<file path="config.mk">
export PLATFORM = asap7
export DESIGN_NAME = gpu_command_decoder
export DESIGN_NICKNAME = d
export VERILOG_FILES = /design/src/rtl/gpu_pkg.sv /design/src/rtl/gpu_instr_fifo.sv /design/src/rtl/gpu_command_decoder.sv
export SDC_FILE = /design/constraint.sdc
export NUM_CORES = 1
export LEC_CHECK = 0
export CAP_MARGIN = 20
export CORE_MARGIN = 1
export CORE_UTILIZATION = 65
export CORNER = WC
export CTS_BUF_LIST = BUFx4_ASAP7_75t_R
export DETAILED_ROUTE_END_ITERATION = 8
export DONT_BUFFER_PORTS = 1
export PLACE_DENSITY = 0.84
export SETUP_SLACK_MARGIN = 2.0
export SYNTH_ARGS = -nofsm -noshare
export SYNTH_HDL_FRONTEND = slang
export SYNTH_SLANG_ARGS = --single-unit
</file>
<file path="constraint.sdc">
# times in ps, capacitances in fF
create_clock -name clk -period 864 [get_ports clk]
set_input_delay 129.6 -clock clk [delete_from_list [all_inputs] [get_ports clk]]
set_output_delay 129.6 -clock clk [all_outputs]
set_load 0.5 [all_outputs]
</file>
<file path="src/rtl/gpu_pkg.sv">
// Shared types, opcodes and default field widths for the GPU command decoder.
package gpu_pkg;

  localparam int unsigned DefWidthBits   = 10;
  localparam int unsigned DefHeightBits  = 9;
  localparam int unsigned DefChannelBits = 8;

  localparam logic [3:0] OP_RESET   = 4'b0000;
  localparam logic [3:0] OP_SET_XY1 = 4'b0001;
  localparam logic [3:0] OP_SET_XY2 = 4'b0010;
  localparam logic [3:0] OP_SET_RAD = 4'b0011;
  localparam logic [3:0] OP_LINE    = 4'b0100;
  localparam logic [3:0] OP_RECT    = 4'b0101;
  localparam logic [3:0] OP_CIRCLE  = 4'b0110;
  localparam logic [3:0] OP_ARC     = 4'b0111;
  localparam logic [3:0] OP_FILL    = 4'b1000;

  typedef struct packed {
    logic [3:0]                opcode;
    logic [DefWidthBits-1:0]   x1;
    logic [DefHeightBits-1:0]  y1;
    logic [DefWidthBits-1:0]   x2;
    logic [DefHeightBits-1:0]  y2;
    logic [DefWidthBits-1:0]   rad;
    logic [2:0]                oct;
    logic [DefChannelBits-1:0] r;
    logic [DefChannelBits-1:0] g;
    logic [DefChannelBits-1:0] b;
  } instr_t;

  function automatic logic is_draw_op(input logic [3:0] op);
    return (op >= OP_LINE) && (op <= OP_FILL);
  endfunction

  function automatic logic is_illegal_op(input logic [3:0] op);
    return op > OP_FILL;
  endfunction

endpackage

</file>
<file path="src/rtl/gpu_instr_fifo.sv">
// Power-of-two instruction queue with synchronous flush; flush and reset beat push/pop.
module gpu_instr_fifo #(
  parameter int unsigned Width = 8,
  parameter int unsigned Depth = 4
) (
  input  logic                       clk,
  input  logic                       n_rst,
  input  logic                       flush_i,
  input  logic                       push_i,
  input  logic [Width-1:0]           data_i,
  input  logic                       pop_i,
  output logic [Width-1:0]           data_o,
  output logic                       valid_o,
  output logic                       full_o,
  output logic [$clog2(Depth+1)-1:0] count_o
);

  localparam int unsigned PtrW = $clog2(Depth);
  localparam int unsigned CntW = $clog2(Depth + 1);

  logic [Width-1:0] mem_q [Depth];
  logic [PtrW-1:0]  wr_ptr_q, wr_ptr_d;
  logic [PtrW-1:0]  rd_ptr_q, rd_ptr_d;
  logic [CntW-1:0]  count_q, count_d;
  logic             do_push, do_pop;

  assign full_o  = (count_q == CntW'(Depth));
  assign valid_o = (count_q != '0);
  assign do_push = push_i && !full_o;
  assign do_pop  = pop_i && valid_o;
  assign data_o  = mem_q[rd_ptr_q];
  assign count_o = count_q;

  always_comb begin
    wr_ptr_d = wr_ptr_q;
    rd_ptr_d = rd_ptr_q;
    count_d  = count_q;
    if (flush_i) begin
      wr_ptr_d = '0;
      rd_ptr_d = '0;
      count_d  = '0;
    end else begin
      // Pointers wrap for free since Depth is a power of two.
      if (do_push) wr_ptr_d = wr_ptr_q + PtrW'(1);
      if (do_pop)  rd_ptr_d = rd_ptr_q + PtrW'(1);
      count_d = count_q + CntW'(do_push) - CntW'(do_pop);
    end
  end

  always_ff @(posedge clk) begin
    if (!n_rst) begin
      wr_ptr_q <= '0;
      rd_ptr_q <= '0;
      count_q  <= '0;
    end else begin
      wr_ptr_q <= wr_ptr_d;
      rd_ptr_q <= rd_ptr_d;
      count_q  <= count_d;
    end
  end

  always_ff @(posedge clk) begin
    if (n_rst && do_push && !flush_i) mem_q[wr_ptr_q] <= data_i;
  end

endmodule

</file>
<file path="src/rtl/gpu_command_decoder.sv">
// Decodes command words into shadow coordinate state and queued draw instructions.
module gpu_command_decoder
  import gpu_pkg::*;
#(
  parameter int unsigned WIDTH_BITS   = DefWidthBits,
  parameter int unsigned HEIGHT_BITS  = DefHeightBits,
  parameter int unsigned CHANNEL_BITS = DefChannelBits,
  parameter int unsigned FIFO_DEPTH   = 4
) (
  input  logic                            clk,
  input  logic                            n_rst,
  input  logic                            cmd_valid_i,
  output logic                            cmd_ready_o,
  input  logic [3:0]                      opcode_i,
  input  logic [27:0]                     parameters_i,
  output logic                            instr_valid_o,
  input  logic                            instr_ready_i,
  output instr_t                          instr_o,
  output logic [$clog2(FIFO_DEPTH+1)-1:0] fifo_count_o,
  output logic                            illegal_o,
  input  logic                            clear_err_i
);

  if (WIDTH_BITS + HEIGHT_BITS > 28 || 3 * CHANNEL_BITS > 25) begin : g_bad_widths
    $error("gpu_command_decoder: coordinate or colour fields exceed the 28-bit payload");
  end
  if (WIDTH_BITS > DefWidthBits || HEIGHT_BITS > DefHeightBits ||
      CHANNEL_BITS > DefChannelBits) begin : g_bad_instr
    $error("gpu_command_decoder: field widths exceed instr_t");
  end
  if (FIFO_DEPTH < 2 || (FIFO_DEPTH & (FIFO_DEPTH - 1)) != 0) begin : g_bad_depth
    $error("gpu_command_decoder: FIFO_DEPTH must be a power of two, at least 2");
  end

  localparam int unsigned W = WIDTH_BITS;
  localparam int unsigned H = HEIGHT_BITS;
  localparam int unsigned C = CHANNEL_BITS;

  logic [W-1:0] x1_q, x1_d, x2_q, x2_d, rad_q, rad_d;
  logic [H-1:0] y1_q, y1_d, y2_q, y2_d;
  logic         illegal_q, illegal_d;
  logic         fifo_full, fifo_valid, accept, push, flush;
  logic [$bits(instr_t)-1:0] fifo_dout;
  instr_t       entry;
  logic         unused_payload;

  assign unused_payload = ^parameters_i;

  // Reset holds the handshake outputs at their empty-queue values.
  assign cmd_ready_o   = is_draw_op(opcode_i) ? (!fifo_full || !n_rst) : 1'b1;
  assign instr_valid_o = fifo_valid && n_rst;
  assign accept        = cmd_valid_i && cmd_ready_o;
  assign push          = accept && is_draw_op(opcode_i);
  assign flush         = accept && (opcode_i == OP_RESET);
  assign illegal_o     = illegal_q;
  assign instr_o       = instr_t'(fifo_dout);

  always_comb begin
    x1_d  = x1_q;
    y1_d  = y1_q;
    x2_d  = x2_q;
    y2_d  = y2_q;
    rad_d = rad_q;
    if (accept) begin
      case (opcode_i)
        OP_RESET: begin
          x1_d  = '0;
          y1_d  = '0;
          x2_d  = '0;
          y2_d  = '0;
          rad_d = '0;
        end
        OP_SET_XY1: begin
          x1_d = parameters_i[W-1:0];
          y1_d = parameters_i[W+H-1:W];
        end
        OP_SET_XY2: begin
          x2_d = parameters_i[W-1:0];
          y2_d = parameters_i[W+H-1:W];
        end
        OP_SET_RAD: rad_d = parameters_i[W-1:0];
        default: ;
      endcase
    end
    // An illegal accept wins over a simultaneous clear.
    if (accept && is_illegal_op(opcode_i)) illegal_d = 1'b1;
    else if (clear_err_i)                  illegal_d = 1'b0;
    else                                   illegal_d = illegal_q;
  end

  always_comb begin
    entry        = '0;
    entry.opcode = opcode_i;
    entry.x1     = DefWidthBits'(x1_q);
    entry.y1     = DefHeightBits'(y1_q);
    entry.x2     = DefWidthBits'(x2_q);
    entry.y2     = DefHeightBits'(y2_q);
    entry.rad    = DefWidthBits'(rad_q);
    entry.oct    = (opcode_i == OP_ARC) ? parameters_i[27:25] : 3'd0;
    entry.b      = DefChannelBits'(parameters_i[C-1:0]);
    entry.g      = DefChannelBits'(parameters_i[2*C-1:C]);
    entry.r      = DefChannelBits'(parameters_i[3*C-1:2*C]);
  end

  always_ff @(posedge clk) begin
    if (!n_rst) begin
      x1_q      <= '0;
      y1_q      <= '0;
      x2_q      <= '0;
      y2_q      <= '0;
      rad_q     <= '0;
      illegal_q <= 1'b0;
    end else begin
      x1_q      <= x1_d;
      y1_q      <= y1_d;
      x2_q      <= x2_d;
      y2_q      <= y2_d;
      rad_q     <= rad_d;
      illegal_q <= illegal_d;
    end
  end

  gpu_instr_fifo #(
    .Width ($bits(instr_t)),
    .Depth (FIFO_DEPTH)
  ) u_fifo (
    .clk     (clk),
    .n_rst   (n_rst),
    .flush_i (flush),
    .push_i  (push),
    .data_i  (entry),
    .pop_i   (instr_ready_i && instr_valid_o),
    .data_o  (fifo_dout),
    .valid_o (fifo_valid),
    .full_o  (fifo_full),
    .count_o (fifo_count_o)
  );

endmodule

</file>
# ---- Word level (Yosys, flattened, before mapping)
# Memory sizes are Yosys's and may differ from the RTL's. A register that Yosys moved wholly into a read port is not among the register bits.
# Index checks and enable logic that the tools add are counted.
dict set report totals {
  mem_bits_rw 316
  reg_bits 56
  word_cells 61
  mem_bits_ro 0
  latchBits 0
  n_memories 1
  in_bits 37
}
dict set report op_classes {
  div 0
  mul 0
  n_addsub 4
  n_bitwise 1
  shifts 0
  n_eq_ne 5
  reduce_logical 25
  magnitude_cmp 3
  mux 13
}
# name words word_bits rd rd_clocked_by_memory_dff wr line
set memory_table {}
lappend memory_table {u_fifo.mem_q 4 79 1 1 1 gpu_instr_fifo.sv:21} ;# logic [Width-1:0] mem_q [Depth];
# cell count
set ops {}
lappend ops {{10-bit case mux with 2 select lines} 3}
lappend ops {{9-bit case mux with 2 select lines} 2}
lappend ops {{1-bit logical AND} 11}
lappend ops {{4-bit by 2-bit equality test with 1-bit output (second input constant)} 2}
lappend ops {{2-bit nonzero test} 4}
lappend ops {{2-bit AND reduction} 3}
lappend ops {{1-bit two-way mux} 5}
lappend ops {{2-bit by 1-bit adder with 2-bit output (second input constant)} 2}
lappend ops {{4-bit by 1-bit equality test with 1-bit output (second input constant)} 1}
lappend ops {{4-bit by 3-bit equality test with 1-bit output (second input constant)} 1}
lappend ops {{4-bit by 3-bit greater-or-equal comparator with 1-bit output (second input constant)} 1}
lappend ops {{4-bit greater-than comparator (second input constant)} 1}
lappend ops {{4-bit less-or-equal comparator (second input constant)} 1}
lappend ops {{4-bit zero test} 1}
lappend ops {{2-bit two-way mux} 2}
lappend ops {{3-bit by 1-bit adder with 3-bit output} 1}
lappend ops {{3-bit equality test (second input constant)} 1}
lappend ops {{1-bit zero test} 3}
lappend ops {{3-bit two-way mux} 1}
lappend ops {{3-bit nonzero test} 1}
lappend ops {{3-bit by 1-bit subtractor with 3-bit output} 1}
lappend ops {{2-bit OR reduction} 1}
lappend ops {{1-bit logical OR} 1}
lappend ops {{1-bit inverter} 1}

# ---- Logic depth before layout (Yosys ltp)
dict set report logic_depth {
  word_depth 11
  ltp_mapped 11
  ltp_nobuf 9
}

# ---- Cells and area by module
# From an unflattened synthesis, not the netlist that was laid out.
dict set report hier_totals {
  hier_cells 2104
  hier_area_um2 261.551
}
# mod n_inst seq_area_each_um2 cells_each area_each_um2
set by_module_without_submodules {}
lappend by_module_without_submodules {gpu_instr_fifo 1 94.770 1811 221.193}
lappend by_module_without_submodules {gpu_command_decoder 1 14.288 293 40.357}

# ---- Worst setup path after synthesis
# Ideal clock, no wire load.
dict set report synth_path {
  path_type {input-to-reg}
  from {input port opcode_i[0]}
  to {register u_fifo.count_q[2], in the netlist u_fifo.count_o[2]}
  path_stages 11
  path_buffers 2
  required_ps 835.9
  path_slack_ps 300.5
  arrival_ps 535.4
  setup_time_ps 28.1
  cell_sequence {BUFx2 -> NOR2x1 -> AND3x2 -> OA211x2 -> BUFx2 -> NAND2x1 -> INVx1 -> FAx1 -> XNOR2x2 -> XNOR2x2 -> AND2x2}
}
dict set report synth_via {
  elab_chain_len 8
  word_cells_on_any_way 12
  cone_classes {2 x add/sub; 2 x order compare; 1 x mux; 7 x reduce/logical}
}
# item line
set synth_lines {}
lappend synth_lines {{from (decl)} gpu_command_decoder.sv:14} ;# input logic [3:0] opcode_i,
lappend synth_lines {{4-bit by 3-bit greater-or-equal comparator with 1-bit output or 4-bit less-or-equal comparator (tied branches)} gpu_pkg.sv:32} ;# return (op >= OP_LINE) && (op <= OP_FILL);
lappend synth_lines {{1-bit logical AND} gpu_pkg.sv:32}
lappend synth_lines {{1-bit two-way mux} gpu_command_decoder.sv:50} ;# assign cmd_ready_o = is_draw_op(opcode_i) ? (!fifo_full || !n_rst) : 1'b1;
lappend synth_lines {{1-bit logical AND} gpu_command_decoder.sv:52} ;# assign accept = cmd_valid_i && cmd_ready_o;
lappend synth_lines {{1-bit logical AND} gpu_command_decoder.sv:53} ;# assign push = accept && is_draw_op(opcode_i);
lappend synth_lines {{1-bit logical AND} gpu_instr_fifo.sv:29} ;# assign do_push = push_i && !full_o;
lappend synth_lines {{3-bit by 1-bit adder with 3-bit output} gpu_instr_fifo.sv:46} ;# count_d = count_q + CntW'(do_push) - CntW'(do_pop);
lappend synth_lines {{3-bit by 1-bit subtractor with 3-bit output} gpu_instr_fifo.sv:46}
lappend synth_lines {{to (signal assigned)} gpu_instr_fifo.sv:58} ;# count_q <= count_d;
lappend synth_lines {{to (decl)} gpu_instr_fifo.sv:24} ;# logic [CntW-1:0] count_q, count_d;
# Parallel ways exist; a longest one is shown, timed or not.
# A chain may end at the register's enable or synchronous reset.

==> reports/qor.yml <==
nets: 1944
first_pass_iters: 4
fin_setup_tns_ps: 0
hold_viol: 0
ir_worst_vdd_mv: 1.333
ys.warnings.count: 1
setup_ws_ps: 113.2
clockBufferDepth: 3
fin_skew_ps: 12.13
dp_hpwl_um: 2966
setup_viol: 0
grt.overflow.total: 0
grt_pass1_vias: 14660
htree_levels: 3
synth_cells: 1921
drive_above_1_share: 0.3114
groute.usage.overall: 0.1253
start_kind: "register"
n_fill_cell: 1755
ant_nets: 0
m4WireLength_um: 634
gp_congestion: 0.5549
dp_slack_ps: 275.5
wl_m3_um: 2279
clk_pin_slew_ps: 28
die_h_um: 21.45
rsz0062_at_grt: "false"
worstPathArrival_ps: 621
cts_made_buffers: 66
cts_sinks: 374
worst-slew-pin-transition_ps: 274.9
ys_types: 28
slew_violations: 0
final_common_cell: "DFFHQNx1"
clk_latency_ps: 146
wl_per_cell_um: 2.290
syn_nets: 1959
drt_iter0_markers: 284
avgSynthCellArea_um2: 0.1280
ys_dominant_reg_cell: "DFFHQNx1"
area_growth_syn_to_layout_pct: 3.125
power.leakage_nw: 3397
required_ps: 734
grt_pass1_wl_um: 7425
core_area_um2: 371.6
layout_common_cells: "372 x DFFHQNx1, 276 x AO21x1, 194 x NOR2x1, 178 x NAND2x1, 177 x AND2x2"
ys_seq_area_frac: 0.4435
finalCriticalPeriod_ps: 750.8
timing.fmax_mhz: 1332
hold_path_class: "input port to register"
crit_type: "register to output port"
cts_tree: "built"
via_per_inst: 7.596
cp_max_fo: 39
num_vias: 15880
slew_headroom: 0.1410
postCtsHoldBufs: 30
num_io_pins: 122
async_reset_ff_frac: 0
powerDensity_mw_per_mm2: 4836
synth_area_um2: 245.9
postCtsSetupBuffers: 0
outcome: "completed"
fin_crit_sh: 0.8690
finalWirelength_um: 4789
die_w_um: 21.45
worst_setup_path_end_kind: "output port"
port_buffers: 0
grt_start_max_net_pins: 66
ys_ff_latch: 374
cap_violations: 0
diodes: 0
dieArea_um2: 460.1
rows: 71
m2_length_um: 1696
root_buffer: "BUFx4"
start_util: 0.6617
remaining_drc_errors: 0
[state kept, by name, summed over array words and instances, names as in the netlist, named ones only]
| name | cells |
|---|---|
| illegal_o | 1 |
| y2_q | 9 |
| u_fifo.wr_ptr_q | 2 |
| rad_q | 10 |
| u_fifo.count_o | 3 |
| u_fifo.mem_q | 316 |
| x1_q | 10 |
| y1_q | 9 |
| u_fifo.rd_ptr_q | 2 |
| x2_q | 10 |
[cells by family (layout without fill, tap and decap cells)]
kind of cell | after synthesis | in the layout | synth area share
buffers and inverters | 316 | 344 | 0.08188
flip-flops | 374 | 374 | 0.4435
AND/OR/NAND/NOR | 609 | 609 | 0.2203
XOR/XNOR | 4 | 4 | 0.002609
AO/OA/AOI/OAI | 617 | 617 | 0.2509
adder cells (fa/ha/maj) | 1 | 1 | 0.0008300
[path summary, 6_finish.rpt]
check                       from                   to  slack, ps  cells past startpoint
max                     register          instr_o[21]        113                      4
min             parameters_i[14]              y1_q[4]         13                      2
max reg2reg   u_fifo.wr_ptr_q[0]  u_fifo.mem_q[1][21]        261                      6
min reg2reg  u_fifo.mem_q[0][78]  u_fifo.mem_q[0][78]         77                      1
[synthesized netlist by cell type (2+ instances only)]
master	instances	area, µm²
DFFHQNx1	374	109.1
AO21x1	276	24.14
NOR2x1	194	16.97
NAND2x1	178	15.57
AND2x2	177	15.48
INVx1	168	7.348
OA21x2	139	14.19
AOI21x1	99	11.55
BUFx2	92	6.707
OA211x2	88	10.26
AND3x1	49	4.287
BUFx3	37	3.237
AO21x2	13	1.327
BUFx12f	5	1.312
BUFx4f	5	0.5832
BUFx6f	4	0.5832
XNOR2x2	4	0.6415
INVx2	3	0.1750
NAND3x1	3	0.4811
NAND3x2	3	0.8748
OAI21x1	2	0.2333
OR2x2	2	0.1750
[power by group]
group | total [mW] | internal [mW] | leakage (nW) | switching (mW)
sequential | 0.635 | 0.576 | 1110 | 0.0581
combinational | 0.290 | 0.169 | 2110 | 0.118
clock | 0.302 | 0.159 | 171 | 0.143
[critical path, cell delays in order, from the launching register on]
cell and delay [ps]:
DFFHQNx3 164, BUFx2 156, NAND2x1 29, OA211x2 65
AO21x1 41
[metal layers]
metal  global-route usage  part of all wire  up-vias
M2                 0.2824              0.35     8536
M4                0.04221              0.13      175
M5                0.03282             0.037        2
M6                      0                 0        0
M7                      0                 0        -
M3                 0.2544              0.48      956
M1                      -                 -     6215
[area by class of cell]
cell class	instances	area (µm²)	share of cell area
Clock buffer	97	9.900	0.03904
Clock inverter	14	0.8456	0.003334
Inverter	172	7.625	0.03007
Multi-Input combinational cell	1231	116.7	0.4603
Sequential cell	374	109.1	0.4303
Tap cell	142	4.141	0.01633
Timing Repair Buffer	61	5.249	0.02070
[per-stage QoR]
| step | hold slack [ps] | power [mW] | std cells | instance area, µm² | util |
|---|---|---|---|---|---|
| final | 12.95 | 1.227 | 2091 | 253.6 | 0.6824 |
| after global placement | 76.48 | 0.9303 | 1945 | 240.2 | 0.6464 |
| after floorplan | 74.46 | 0.9017 | 1921 | 245.9 | - |
| after detailed placement | 76.83 | 0.9369 | 1945 | 240.2 | 0.6464 |
| after CTS | 6.642 | 1.229 | 2086 | 253.2 | 0.6814 |
| after global routing | 0.3580 | 1.265 | 2091 | 253.6 | 0.6824 |
Note: power is estimated with default switching activity, not from simulation.
